**config.mk**
```make
export PLATFORM = ihp-sg13g2
export DESIGN_NAME = key_round_sched
export DESIGN_NICKNAME = d
export VERILOG_FILES = /design/src/rtl/keysched_pkg.sv /design/src/rtl/keysched_rr_arb.sv /design/src/rtl/key_round_sched.sv
export SDC_FILE = /design/constraint.sdc
export NUM_CORES = 1
export LEC_CHECK = 0
export BUFFER_PORTS_ARGS = -buffer_cell sg13g2_buf_2
export CAP_MARGIN = 20
export CORE_ASPECT_RATIO = 1.75
export CORE_MARGIN = 20
export CORE_UTILIZATION = 34
export DETAILED_ROUTE_END_ITERATION = 16
export MAX_ROUTING_LAYER = Metal4
export PLACE_DENSITY = 0.87
export SETUP_SLACK_MARGIN = 0.02
export SYNTH_ARGS = -nofsm -noshare
export SYNTH_HDL_FRONTEND = slang
export SYNTH_SLANG_ARGS = --single-unit
```
**constraint.sdc**
```tcl
create_clock -name clock -period 2.9 [get_ports clock]
set_input_delay 0.29 -clock clock [delete_from_list [all_inputs] [get_ports clock]]
set_output_delay 0.29 -clock clock [all_outputs]
set_load 0.03 [all_outputs]
```
**src/rtl/keysched_pkg.sv**
```systemverilog
// Shared types and constants for the AES-128 round-key sequencer.
package keysched_pkg;

  typedef enum logic [1:0] {
    IDLE  = 2'd0,
    ISSUE = 2'd1,
    DRAIN = 2'd2
  } state_t;

  localparam logic        DIR_ENC    = 1'b0;
  localparam logic        DIR_DEC    = 1'b1;
  localparam int unsigned NR_DEFAULT = 10;

endpackage

```
**src/rtl/keysched_rr_arb.sv**
```systemverilog
// Two-way round-robin arbiter: bit 0 = encrypt, bit 1 = decrypt.
// Priority flips to the loser only when both requests contend.
module keysched_rr_arb (
  input  logic       clock,
  input  logic       reset,
  input  logic [1:0] req,
  input  logic       advance,
  output logic [1:0] grant
);

  logic r_prio;

  always_comb begin
    grant = '0;
    if (&req) grant = r_prio ? 2'b10 : 2'b01;
    else      grant = req;
  end

  always_ff @(posedge clock) begin
    if (reset)                r_prio <= 1'b0;
    else if (advance && &req) r_prio <= ~r_prio;
  end

endmodule

```
**src/rtl/key_round_sched.sv**
```systemverilog
// AES-128 round-key sequencer: arbitrates encrypt/decrypt jobs and walks keymem.
// Optional consumer back-pressure via rk_ready when KEYSCHED_READY_EN is defined.
module key_round_sched
  import keysched_pkg::*;
#(
  parameter int unsigned NR = NR_DEFAULT,
  parameter int unsigned AW = 4,
  parameter int unsigned KW = 128
) (
  input  logic          clock,
  input  logic          reset,
  input  logic          enc_req,
  input  logic          dec_req,
  output logic          enc_gnt,
  output logic          dec_gnt,
  output logic [AW-1:0] mem_add,
  output logic          mem_en,
  input  logic [KW-1:0] mem_dout,
  output logic [KW-1:0] rk,
  output logic          rk_valid,
  output logic [AW-1:0] rk_round,
  output logic          rk_dir,
  output logic          rk_last,
  output logic          busy
`ifdef KEYSCHED_READY_EN
  ,
  input  logic          rk_ready
`endif
);

  state_t        r_state;
  logic [AW-1:0] r_addr;
  logic [AW-1:0] r_round;
  logic          r_dir;
  logic          r_enc_gnt;
  logic          r_dec_gnt;
  logic          r_rk_valid;
  logic [AW-1:0] r_rk_round;
  logic          r_rk_dir;
  logic          r_rk_last;

  logic [1:0]    w_grant;
  logic          w_start;
  logic          w_stall;
  logic          w_issue;
  logic          w_last;

`ifdef KEYSCHED_READY_EN
  assign w_stall = r_rk_valid && !rk_ready;
`else
  assign w_stall = 1'b0;
`endif

  assign w_start = (r_state == IDLE) && (enc_req || dec_req);
  assign w_issue = (r_state == ISSUE) && !w_stall;
  assign w_last  = (r_round == AW'(NR));

  keysched_rr_arb u_arb (
    .clock   (clock),
    .reset   (reset),
    .req     ({dec_req, enc_req}),
    .advance (w_start),
    .grant   (w_grant)
  );

  always_ff @(posedge clock) begin
    if (reset) begin
      r_state    <= IDLE;
      r_addr     <= '0;
      r_round    <= '0;
      r_dir      <= DIR_ENC;
      r_enc_gnt  <= 1'b0;
      r_dec_gnt  <= 1'b0;
      r_rk_valid <= 1'b0;
      r_rk_round <= '0;
      r_rk_dir   <= 1'b0;
      r_rk_last  <= 1'b0;
    end else begin
      r_enc_gnt <= w_start && w_grant[0];
      r_dec_gnt <= w_start && w_grant[1];

      case (r_state)
        IDLE: begin
          if (w_start) begin
            r_state <= ISSUE;
            r_dir   <= w_grant[1] ? DIR_DEC : DIR_ENC;
            r_addr  <= w_grant[1] ? AW'(NR) : '0;
            r_round <= '0;
          end
        end
        ISSUE: begin
          // Counter stops on the last round, so the address never leaves 0..NR.
          if (w_issue) begin
            if (w_last) begin
              r_state <= DRAIN;
            end else begin
              r_round <= r_round + 1'b1;
              r_addr  <= (r_dir == DIR_DEC) ? r_addr - 1'b1 : r_addr + 1'b1;
            end
          end
        end
        DRAIN: begin
          if (!w_stall) r_state <= IDLE;
        end
        default: r_state <= IDLE;
      endcase

      // Tags follow the read by one cycle and freeze with the key under stall.
      if (!w_stall) begin
        r_rk_valid <= w_issue;
        r_rk_round <= w_issue ? r_round : '0;
        r_rk_dir   <= w_issue ? r_dir : 1'b0;
        r_rk_last  <= w_issue && w_last;
      end
    end
  end

  assign enc_gnt  = r_enc_gnt;
  assign dec_gnt  = r_dec_gnt;
  assign mem_add  = r_addr;
  assign mem_en   = w_issue;
  assign rk       = mem_dout;
  assign rk_valid = r_rk_valid;
  assign rk_round = r_rk_round;
  assign rk_dir   = r_rk_dir;
  assign rk_last  = r_rk_last;
  assign busy     = (r_state != IDLE);

endmodule

```
Word level (Yosys, flattened, before mapping)
Index checks and enable logic that the tools add are counted.
- bits in registers: 21
- output and inout bits: 143
- input port bits: 132
- word-level logic and storage cells: 49
- reduce and logical (&&, ||, !) cells: 14
- add/subtract/negate cells: 3
- mux-type cells: 14
- equal/unequal tests: 5
- bitwise logic cells: 2
- operators with widths (kind ; number):
    two-way mux 4 bit ; 6
    one-hot mux 4 bit (2 select lines) ; 2
    adder 4 x 1 -> 4 bit (second input constant) ; 2
    two-way mux 2 bit ; 4
    AND reduction 2 bit ; 3
    logical AND 1 bit ; 5
    == test 4 bit (second input constant) ; 1
    != test 2 bit (second input constant) ; 2
    one-hot mux 2 bit (2 select lines) ; 1
    nonzero test 2 bit ; 2
    subtractor 4 x 1 -> 4 bit (second input constant) ; 1
    AND reduction 3 bit ; 1
    == test 2 x 1 -> 1 bit (second input constant) ; 1
    zero test 2 bit ; 1
    != test 2 x 1 -> 1 bit (second input constant) ; 1
    inverter 1 bit ; 2
    OR reduction 2 bit ; 1
    logical OR 1 bit ; 1
    two-way mux 1 bit ; 1

Logic depth before layout (Yosys ltp)
Gate-level depths: netlist of run 1.
- depth after elaboration: 5
- depth in mapped cells: 8
- depth with buffers taken out: 6

Hierarchy
From an unflattened synthesis of run 1, not the netlist that was laid out.
- cell total of the unflattened synthesis: 230
- area total of the unflattened synthesis: 2756.0 µm²
- by module, submodules not included (module ; cells an instance ; area an instance (µm²) ; times used):
    key_round_sched ; 220 ; 2623.5 ; 1
    keysched_rr_arb ; 10 ; 132.5 ; 1

Worst setup path before layout of run 1
Ideal clock, no wire load.
- path type: register to register
- start: register r_state[1]
- end: register r_addr[3] (netlist: mem_add[3])
- setup slack: 1.911 ns
- data required time: 2.774 ns
- cell stages (with the launch flop): 9
- arrival time: 0.863 ns
- library setup time: 0.126 ns
- period minus slack after synthesis: 0.989 ns
- cell sequence: dfrbpq_1 nand2b_1 buf_4 inv_8 o21ai_1 and2_1 buf_8 o21ai_1 a21oi_1
- elaborated cells between the ends (all ways): 8
- classes of those cells: 3 x eq/ne; 1 x mux; 4 x reduce/logical
- RTL lines (item ; line ; text):
    start: declaration ; key_round_sched.sv:31 ; state_t r_state;
    start signal: assignment ; key_round_sched.sv:68 ; r_state <= IDLE;
    start signal: assignment ; key_round_sched.sv:85 ; r_state <= ISSUE;
    start signal: assignment ; key_round_sched.sv:95 ; r_state <= DRAIN;
    == test 2 x 1 -> 1 bit * ; key_round_sched.sv:55 ; assign w_issue = (r_state == ISSUE) && !w_stall;
    net mem_en ; key_round_sched.sv:17 ; output logic mem_en,
    != test 2 bit (no line) or nonzero test 2 bit (tied branches) ; - ;
    AND reduction 3 bit (no line) ; - ;
    end signal: assignment ; key_round_sched.sv:87 ; r_addr <= w_grant[1] ? AW'(NR) : '0;
    end signal: assignment ; key_round_sched.sv:98 ; r_addr <= (r_dir == DIR_DEC) ? r_addr - 1'b1 : r_addr + 1'b1;
    end: declaration ; key_round_sched.sv:32 ; logic [AW-1:0] r_addr;
Mark *: on every way through the listed nets, which the timed path passes. The rest lies on a longest branch.
A chain may end at the register's enable or synchronous reset.

Worst setup path after layout of run 1
- start: register r_round[2]
- end: register r_addr[1] (netlist: mem_add[1])
- cells in the longest elaborated chain, start to end: 3
- RTL lines (item ; line ; text):
    start: declaration ; key_round_sched.sv:33 ; logic [AW-1:0] r_round;
    start signal: assignment ; key_round_sched.sv:97 ; r_round <= r_round + 1'b1;
    == test 4 bit ; key_round_sched.sv:56 ; assign w_last = (r_round == AW'(NR));
    != test 2 bit (no line) ; - ;
    AND reduction 3 bit (no line) ; - ;
Every way passes these cells.

==> results of run 1 <==
routing by layer:
metal | up-vias | part of all wire | global-route usage
Metal5 | - | 0 | -
Metal4 | 0 | 0.16 | 0.0590
Metal3 | 146 | 0.53 | 0.135
Metal2 | 375 | 0.31 | 0.108
Metal1 | 424 | - | -
metrics by stage:
step	worst slack, ns	instances	util	hold WS (ns)
floorplan	1.91	248	-	0.286
global placement	1.74	138	0.273	0.309
detailed placement	1.68	138	0.273	0.311
CTS	1.65	146	0.285	0.247
global route	1.56	146	0.285	0.244
finish	1.62	146	0.285	0.244
cell families after synthesis:
| kind of cell | share of synthesized area |
|---|---|
| muxes | 0.00666 |
| AOI/OAI and AO/OA | 0.0713 |
| xor gates and xnor gates | 0.0213 |
| buffers and inverters | 0.377 |
| other | 0.00266 |
| DFF | 0.378 |
| and+or+nand+nor | 0.143 |
state kept, by name, indices dropped and copies added (netlist names):
signal	flops
dec_gnt	1
enc_gnt	1
mem_add	4
r_dir	1
r_round	4
r_state	2
rk_dir	1
rk_last	1
rk_round	4
rk_valid	1
u_arb.r_prio	1
final timing paths:
kind	startpoint	end	slack (ns)
worst max-delay path	r_round[2]	mem_add[1]	1.62
worst max register to register	r_round[2]	mem_add[1]	1.62
worst min-delay path	reset	r_round[3]	0.24
worst min register to register	r_round[3]	rk_round[3]	0.33
layout by cell type (no fill, tap or decap), drive strengths merged:
cell	netlist	routed
nor2	13	13
nand2	3	3
inv	6	9
nand3	3	3
nand2b	4	4
a22oi	2	2
xnor2	3	3
a21o	1	1
tiehi	1	21
xor2	1	1
nor2b	4	4
nand3b	1	1
a221oi	1	1
nor3	6	6
and2	6	6
o21ai	7	7
mux2	1	1
nor4	2	2
buf	132	27
or3	1	1
a21oi	9	9
dfrbpq	21	21
layout make-up:
| class | instances | share of cell area |
|---|---|---|
| inverters | 6 | 0.0209 |
| clock inverters | 3 | 0.00753 |
| clock buffers | 5 | 0.0335 |
| multi-input cells | 68 | 0.305 |
| flip-flops and latches | 21 | 0.474 |
| repair buffers | 22 | 0.0887 |
| tie cells | 21 | 0.0703 |
report_power, final:
part,internal (mW),switching (mW)
clock,0.0665,0.0645
combinational,0.0215,0.0382
sequential,0.406,0.00772
Yosys cell counts:
cell type / number / area (um2)
nor3_2: 1 / 16.3
buf_1: 130 / 943
o21ai_1: 7 / 63.5
nor2_1: 13 / 94.3
nor3_1: 5 / 45.4
xor2_1: 1 / 14.5
nand2b_2: 2 / 29.0
a21oi_1: 9 / 81.6
nand2_1: 3 / 21.8
nor2b_1: 4 / 36.3
and2_1: 6 / 54.4
nor4_1: 2 / 21.8
nand2b_1: 2 / 18.1
or3_1: 1 / 12.7
a221oi_1: 1 / 14.5
inv_8: 1 / 18.1
buf_8: 1 / 23.6
dfrbpq_1: 21 / 1030
buf_4: 1 / 14.5
mux2_1: 1 / 18.1
inv_1: 5 / 27.2
nand3_1: 3 / 27.2
nand3b_1: 1 / 12.7
a22oi_1: 2 / 21.7
tiehi: 1 / 7.26
xnor2_1: 3 / 43.5
a21o_1: 1 / 12.7
==> run_results.csv, run 1 <==
group,metric,value,unit
layout,num-nets-final,277,
floorplanning,coreArea,0.00762,mm2
detailed_routing,drtAntennaViolNets,0,
setup_path,critPathCaptureType,"flip-flop",
floorplanning,die_area,0.0171,mm2
detailed_routing,drt_wl_total,9310,um
cts,ctsResizeCount,0,
setup_path,timing_worst_setup_path_type,"reg2reg",
detailed_routing,metal4_length,1520,um
floorplanning,start_util,0.357,
hold_path,whs_path_depth,2,
detailed_routing,vias,945,
place,port_buffers,18,
global_routing,grt_pass1_wl,11500,um
layout,ff_latch_area,0.00103,mm2
cts,cts_setup_buffers,0,
global_routing,grt_remaining_overflow,0,
sta,finalSetupViolCount,0,
floorplanning,pin_count,275,
sta,final_hold_viol_count,0,
detailed_routing,wl_metal3,4890,um
power_and_ir_drop,p_leak,346,nW
layout,n_antenna_cell,0,
power_and_ir_drop,power_density,279,mW/mm2
sta,rsz0062_at_grt,"false",
setup_path,cp_cell_sequence,"nand2b_2 > o21ai_1 > and2_1 > buf_1 > a21oi_1 > a221oi_1",
yosys,ys_warn_count,1,
floorplanning,die_y,158,um
place,gp_congestion,0.685,
floorplanning,num_rows,30,
sta,drv_fanout,0,
layout,multiInputGateArea,660,um2
cts,cts_buffer_depth,2,
layout,fin_area,0.00217,mm2
sta,maxSlewHeadroom,0.902,
sta,worst_pin_slew,0.246,ns
detailed_routing,wl_metal2,2900,um
floorplanning,die_x,108,um
sta,fmax,779,MHz
setup_path,critPathMaxFanout,7,
cts,cts-hold-fix-buffers,0,
setup_path,rr_worst_depth,6,
setup_path,cp.depth,6,
cts,clkSinkCount,21,
detailed_routing,vias_per_cell,6.47,
detailed_routing,drc_errors,0,
yosys,netlist_instances,228,
sta,fin_setup_tns,0,ns
setup_path,worstSetupStartpointType,"flip-flop",
power_and_ir_drop,p_total,0.605,mW
layout,synthToLayoutAreaGrowth,-20.4,%
job,maxCapViolations,0,
setup_path,critPathTopFamily,"compound AO/OA/AOI/OAI gates",
global_routing,grt_pass1_vias,936,
power_and_ir_drop,irDropWorstVdd,1140,uV
sta,fin_crit_sh,0.443,
status,outcome,"completed",
detailed_routing,wire_per_inst,63.8,um
setup_path,worstPathRequired,2.95,ns
setup_path,cp_num_buf_inv,1,
yosys,synth_area,0.00272,mm2
cts,clk_pin_slew_worst_paths,0.04,ns
cts,cts-root-buf,"buf_4",
cts,cts_tree,"built",
sta,drv_slew,0,
yosys,yosysSeqAreaShare,0.378,
yosys,synthDistinctLibCells,27,
floorplanning,tapCellCount,0,
sta,finClkSkew,0.00497,ns
setup_path,slowest_stage,"o21ai_1",
sta,min_period,1.28,ns
setup_path,cpPeakStageDelay,0.23,ns
cts,clock_latency,0.19,ns
cts,htreeDepth,2,
detailed_routing,dr.first_iter.drc_count,28,
place,placed_cell_area,0.00208,mm2
setup_path,cp.arrival,1.34,ns
global_routing,antenna_found_initial,0,
place,dp_hpwl,8450,um
detailed_routing,drt_first_pass_iters,4,
hold_path,hold_path_class,"in2reg",
yosys,ys_seq_elements,21,
yosys,synth_area_per_cell,11.9,um2
layout,drive_gt1_frac,0.185,
layout,n_fill_cell,519,
global_routing,grt_start_max_net_pins,9,
cts,cts_buffers,5,
global_routing,track_usage,0.104,
Note: power is estimated with default switching activity, not from simulation.
==> inputs of run 2 (changes only) <==
CORE_UTILIZATION = 28   (was 34)
PLACE_DENSITY = 0.76   (was 0.87)
clock period = 1.1 ns   (was 2.9 ns; I/O delays follow)
==> run_results.csv, run 2 (same netlist as run 1, synthesis figures left out) <==
group,metric,value,unit
setup_path,critPathCaptureType,"flip-flop",
layout,drive_gt1_frac,0.204,
layout,n_fill_cell,636,
setup_path,crit_path_frequent_cell,"o21ai_1",
cts,clkSinkCount,21,
global_routing,grt_pass1_vias,982,
sta,whs,0.0946,ns
setup_path,rr_worst_depth,7,
floorplanning,die_area,0.0195,mm2
sta,setup_slack,0.0809,ns
detailed_routing,wire_per_inst,55.1,um
layout,num-nets-final,283,
power_and_ir_drop,power.share.sequential,0.680,
cts,cts_tree,"built",
sta,drv_slew,0,
global_routing,grt_remaining_overflow,0,
floorplanning,die_x,115,um
power_and_ir_drop,sw_frac_of_total,0.182,
detailed_routing,drtAntennaViolNets,0,
cts,clk_pin_slew_worst_paths,0.04,ns
sta,fmax,981,MHz
setup_path,cpPeakStageDelay,0.21,ns
cts,cts_buffer_depth,2,
sta,maxSlewHeadroom,0.933,
sta,fin_crit_sh,0.926,
layout,fin_area,0.00222,mm2
sta,finalSetupViolCount,0,
hold_path,hold_path_class,"in2reg",
layout,synthToLayoutAreaGrowth,-18.4,%
global_routing,grt_pass1_wl,10800,um
setup_path,critPathMaxFanout,6,
setup_path,cp.arrival,1.08,ns
detailed_routing,wl_metal2,2870,um
setup_path,r2r_slack,0.08,ns
sta,worst_pin_slew,0.168,ns
setup_path,cp.depth,7,
place,gp_congestion,0.627,
layout,n_antenna_cell,0,
power_and_ir_drop,irDropWorstVdd,2390,uV
floorplanning,coreArea,0.00922,mm2
power_and_ir_drop,combPwrFrac,0.106,
sta,fin_setup_tns,0,ns
sta,final_hold_viol_count,0,
setup_path,slowest_stage,"dfrbpq_1",
place,dp_hpwl,7150,um
power_and_ir_drop,power_density,721,mW/mm2
detailed_routing,dr.first_iter.drc_count,52,
setup_path,critPathTopFamily,"simple AND/OR/NAND/NOR gates",
detailed_routing,vias,1019,
setup_path,cp_cell_sequence,"nand2b_2 > inv_8 > o21ai_1 > and2_2 > buf_1 > o21ai_1 > a21oi_1",
place,port_buffers,18,
detailed_routing,wl_metal3,3820,um
power_and_ir_drop,p_sw,0.291,mW
setup_path,cp_num_buf_inv,2,
status,outcome,"completed",
power_and_ir_drop,p_leak,446,nW
cts,cts-root-buf,"buf_4",
cts,clock_latency,0.19,ns
floorplanning,num_rows,33,
place,placed_cell_area,0.00211,mm2
detailed_routing,drt_first_pass_iters,4,
detailed_routing,vias_per_cell,6.70,
layout,final_common_cell,"tiehi",
floorplanning,tapCellCount,0,
floorplanning,pin_count,275,
sta,min_period,1.02,ns
sta,finClkSkew,0.00411,ns
detailed_routing,drc_errors,0,
global_routing,grt_start_max_net_pins,9,
detailed_routing,drt_wl_total,8380,um
job,maxCapViolations,0,
global_routing,antenna_found_initial,0,
setup_path,worstSetupStartpointType,"flip-flop",
power_and_ir_drop,clkPwrFrac,0.214,
sta,rsz0062_at_grt,"false",
setup_path,timing_worst_setup_path_type,"reg2reg",
hold_path,whs_path_depth,2,
power_and_ir_drop,internal_power,1.31,mW
sta,drv_fanout,0,
setup_path,worstPathRequired,1.16,ns
layout,ff_latch_area,0.00103,mm2
detailed_routing,metal4_length,1690,um
layout,layout_common_cells,"21 x tiehi, 20 x dfrbpq_1, 19 x buf_2",
layout,final_util,0.241,
floorplanning,start_util,0.295,
cts,cts_buffers,5,
global_routing,track_usage,0.0801,
cts,htreeDepth,2,
place,place_ws,0.0665,ns
detailed_routing,highest-signal-layer,"Metal4",
floorplanning,die_y,170,um
layout,multiInputGateArea,668,um2
run 2: cell types whose count changed in the layout (fill, tap and decap cells not counted), sizes merged:
cell / delta
buf: +6
run 2: final timing paths:
check / startpoint / to
max reg2reg: r_state[1] / mem_add[3]
min reg2reg: r_round[3] / rk_round[3]
min: reset / r_round[1]
max: r_state[1] / mem_add[3]
run 2: repair_timing:
| action | CTS | global route |
|---|---|---|
| setup buffers | 0 | 2 |
| hold buffers | 0 | 0 |
| gates resized for setup | 0 | 4 |
| setup endpoints to repair | 0 | 6 |
run 2: worst reg2reg max path, delay by kind of cell (launching register included):
kind	cells	stage delay, ns
buffers and inverters	2	0.13
AND/OR/NAND/NOR	2	0.30
flip-flops	1	0.21
AO/OA/AOI/OAI	3	0.27
run 2: power by group through the flow:
stage | logic [mW] | clock network [mW] | registers, mW
floorplan | 0.426 | 0 | 1.11
global placement | 0.162 | 0 | 1.10
detailed placement | 0.165 | 0 | 1.10
CTS | 0.165 | 0.356 | 1.09
global route | 0.187 | 0.380 | 1.09
finish | 0.170 | 0.342 | 1.09
run 2: final cells by class:
| class | instances | share of cell area |
|---|---|---|
| tie cells | 21 | 0.0686 |
| inverters | 6 | 0.0204 |
| multi-input cells | 68 | 0.300 |
| flip-flops and latches | 21 | 0.464 |
| repair buffers | 28 | 0.107 |
| clock buffers | 5 | 0.0327 |
| clock inverters | 3 | 0.00735 |
run 2: per-stage QoR:
stage                     total power, mW  cells
final                                1.60    152
after global routing                 1.66    152
after CTS                            1.61    150
after detailed placement             1.27    142
after global placement               1.26    142
after floorplan                      1.54    248
run 2: per-layer routing:
layer,up-vias,GRT usage
Metal1,432,-
Metal2,414,0.0986
Metal3,173,0.0882
Metal4,0,0.0512
Metal5,-,-
==> inputs of run 3 (changes only) <==
CORE_UTILIZATION = 31   (was 28)
PLACE_DENSITY = 0.8   (was 0.76)
clock period = 1.05 ns   (was 1.1 ns; I/O delays follow)
==> run_results.csv, run 3 (same netlist as run 1, synthesis figures left out) <==
group,metric,value,unit
status,outcome,"completed",
global_routing,grt_pass1_vias,950,
floorplanning,coreArea,0.00853,mm2
sta,final_hold_viol_count,0,
setup_path,cp_num_buf_inv,1,
sta,rsz0062_at_grt,"false",
layout,n_antenna_cell,0,
cts,cts-root-buf,"buf_4",
layout,n_fill_cell,588,
detailed_routing,vias,1001,
sta,fin_crit_sh,0.936,
cts,clk_pin_slew_worst_paths,0.05,ns
setup_path,worstPathRequired,1.10,ns
sta,worst_pin_slew,0.194,ns
layout,instances_no_fill,155,
cts,cts-hold-fix-buffers,0,
setup_path,rr_worst_depth,6,
detailed_routing,drtAntennaViolNets,0,
place,dp_cells,146,
place,port_buffers,18,
setup_path,slowest_stage,"dfrbpq_2",
layout,layout_common_cells,"21 x tiehi, 21 x buf_2, 20 x dfrbpq_1",
global_routing,track_usage,0.0898,
cts,htreeDepth,2,
power_and_ir_drop,p_leak,400,nW
setup_path,timing_worst_setup_path_type,"reg2reg",
setup_path,r2r-start,"r_round[2]",
sta,whs,0.0928,ns
floorplanning,tapCellCount,0,
sta,finalSetupViolCount,0,
setup_path,critPathCaptureType,"flip-flop",
setup_path,cp_cell_sequence,"nand2b_2 > o21ai_1 > and2_1 > buf_1 > a21oi_1 > a221oi_1",
power_and_ir_drop,clkPwrFrac,0.219,
detailed_routing,drt_first_pass_iters,4,
sta,fin_setup_tns,0,ns
floorplanning,die_y,164,um
sta,drv_slew,0,
global_routing,grt_start_max_net_pins,9,
power_and_ir_drop,power_density,753,mW/mm2
power_and_ir_drop,power.share.sequential,0.672,
place,dp_hpwl,7350,um
power_and_ir_drop,internal_power,1.37,mW
cts,clock_latency,0.19,ns
place,gp_congestion,0.649,
global_routing,busiest_layer,"Metal2",
global_routing,grt_remaining_overflow,0,
detailed_routing,drt_wl_total,8570,um
sta,drv_fanout,0,
global_routing,grt_pass1_wl,10800,um
detailed_routing,vias_per_cell,6.46,
job,maxCapViolations,0,
cts,cts_tree,"built",
setup_path,cpPeakStageDelay,0.20,ns
hold_path,hold_end,"rk_round[0]",
floorplanning,start_util,0.319,
global_routing,grt.metal3_usage,0.103,
setup_path,rr_endpoint,"mem_add[1]",
cts,cts_buffer_depth,2,
sta,finClkSkew,0.00601,ns
cts,clkSinkCount,21,
power_and_ir_drop,combPwrFrac,0.109,
layout,drive_gt1_frac,0.206,
sta,min_period,0.983,ns
setup_path,critPathTopFamily,"compound AO/OA/AOI/OAI gates",
sta,maxSlewHeadroom,0.923,
setup_path,r2r_slack,0.07,ns
layout,ff_latch_area,0.00103,mm2
global_routing,use_metal4,0.0581,
hold_path,hold_path_class,"in2reg",
floorplanning,die_area,0.0182,mm2
hold_path,whs_path_depth,2,
global_routing,use_metal2,0.104,
setup_path,critPathMaxFanout,4,
cts,cts_buffers,5,
floorplanning,die_x,111,um
layout,synthToLayoutAreaGrowth,-17.5,%
floorplanning,pin_count,275,
sta,fmax,1020,MHz
detailed_routing,drc_errors,0,
floorplanning,num_rows,32,
power_and_ir_drop,p_sw,0.318,mW
setup_path,worstSetupStartpointType,"flip-flop",
detailed_routing,dr.first_iter.drc_count,40,
global_routing,antenna_found_initial,0,
power_and_ir_drop,irDropWorstVdd,1830,uV
layout,multiInputGateArea,666,um2
detailed_routing,wire_per_inst,55.3,um
setup_path,cp.arrival,1.04,ns
layout,num-nets-final,286,
hold_path,hold_start,"reset",
power_and_ir_drop,sw_frac_of_total,0.188,
run 3: changes by cell type in the layout (fill, tap and decap cells not counted):
cell    delta
and2_1     +1
and2_2     -1
buf_1      +1
buf_2      +2
run 3: per-layer routing:
metal | part of all wire | vias to the layer above | wire length, um
Metal1 | - | 442 | -
Metal2 | 0.32 | 411 | 2780
Metal3 | 0.49 | 148 | 4170
Metal4 | 0.19 | 0 | 1620
Metal5 | 0 | - | 0
run 3: cell type report:
cell class,instances,share of cell area
Timing Repair Buffer,31,0.117
Tie cell,21,0.0679
Inverter,6,0.0202
Multi-Input combinational cell,68,0.296
Sequential cell,21,0.459
Clock buffer,5,0.0323
Clock inverter,3,0.00727
run 3: power groups by stage:
stage	clock network [mW]	logic, mW	registers [mW]
finish	0.371	0.185	1.14
global route	0.406	0.202	1.14
CTS	0.377	0.180	1.14
detailed placement	0	0.178	1.15
global placement	0	0.175	1.15
floorplan	0	0.446	1.17
run 3: repair_timing:
action | in CTS | in global routing
resized for setup | 1 | 4
pin swaps | 0 | 0
setup buffers | 0 | 1
endpoints found under the setup margin | 1 | 7
run 3: worst max path at each step:
| stage | depth (start not counted) | to | from |
|---|---|---|---|
| 6_report | 6 | mem_add[1] | r_round[2] |
| 5_1_grt | 6 | mem_add[2] | r_round[2] |
| 3_3_place_gp | 5 | mem_add[3] | r_state[1] |
| 3_5_place_dp | 5 | mem_add[3] | r_state[1] |
| 2_1_floorplan | 8 | mem_add[3] | r_state[1] |
| 4_1_cts | 6 | mem_add[2] | r_round[2] |
run 3: metrics by stage:
stage | utilization | total power [mW] | worst slack, ns | cell area (um2)
2_1_floorplan | - | 1.61 | 0.0607 | 2870
3_3_place_gp | 0.250 | 1.32 | 0.0613 | 2140
3_5_place_dp | 0.250 | 1.33 | 0.0467 | 2140
4_1_cts | 0.261 | 1.69 | 0.0346 | 2230
5_1_grt | 0.263 | 1.75 | 0.0159 | 2250
6_report | 0.263 | 1.69 | 0.0668 | 2250
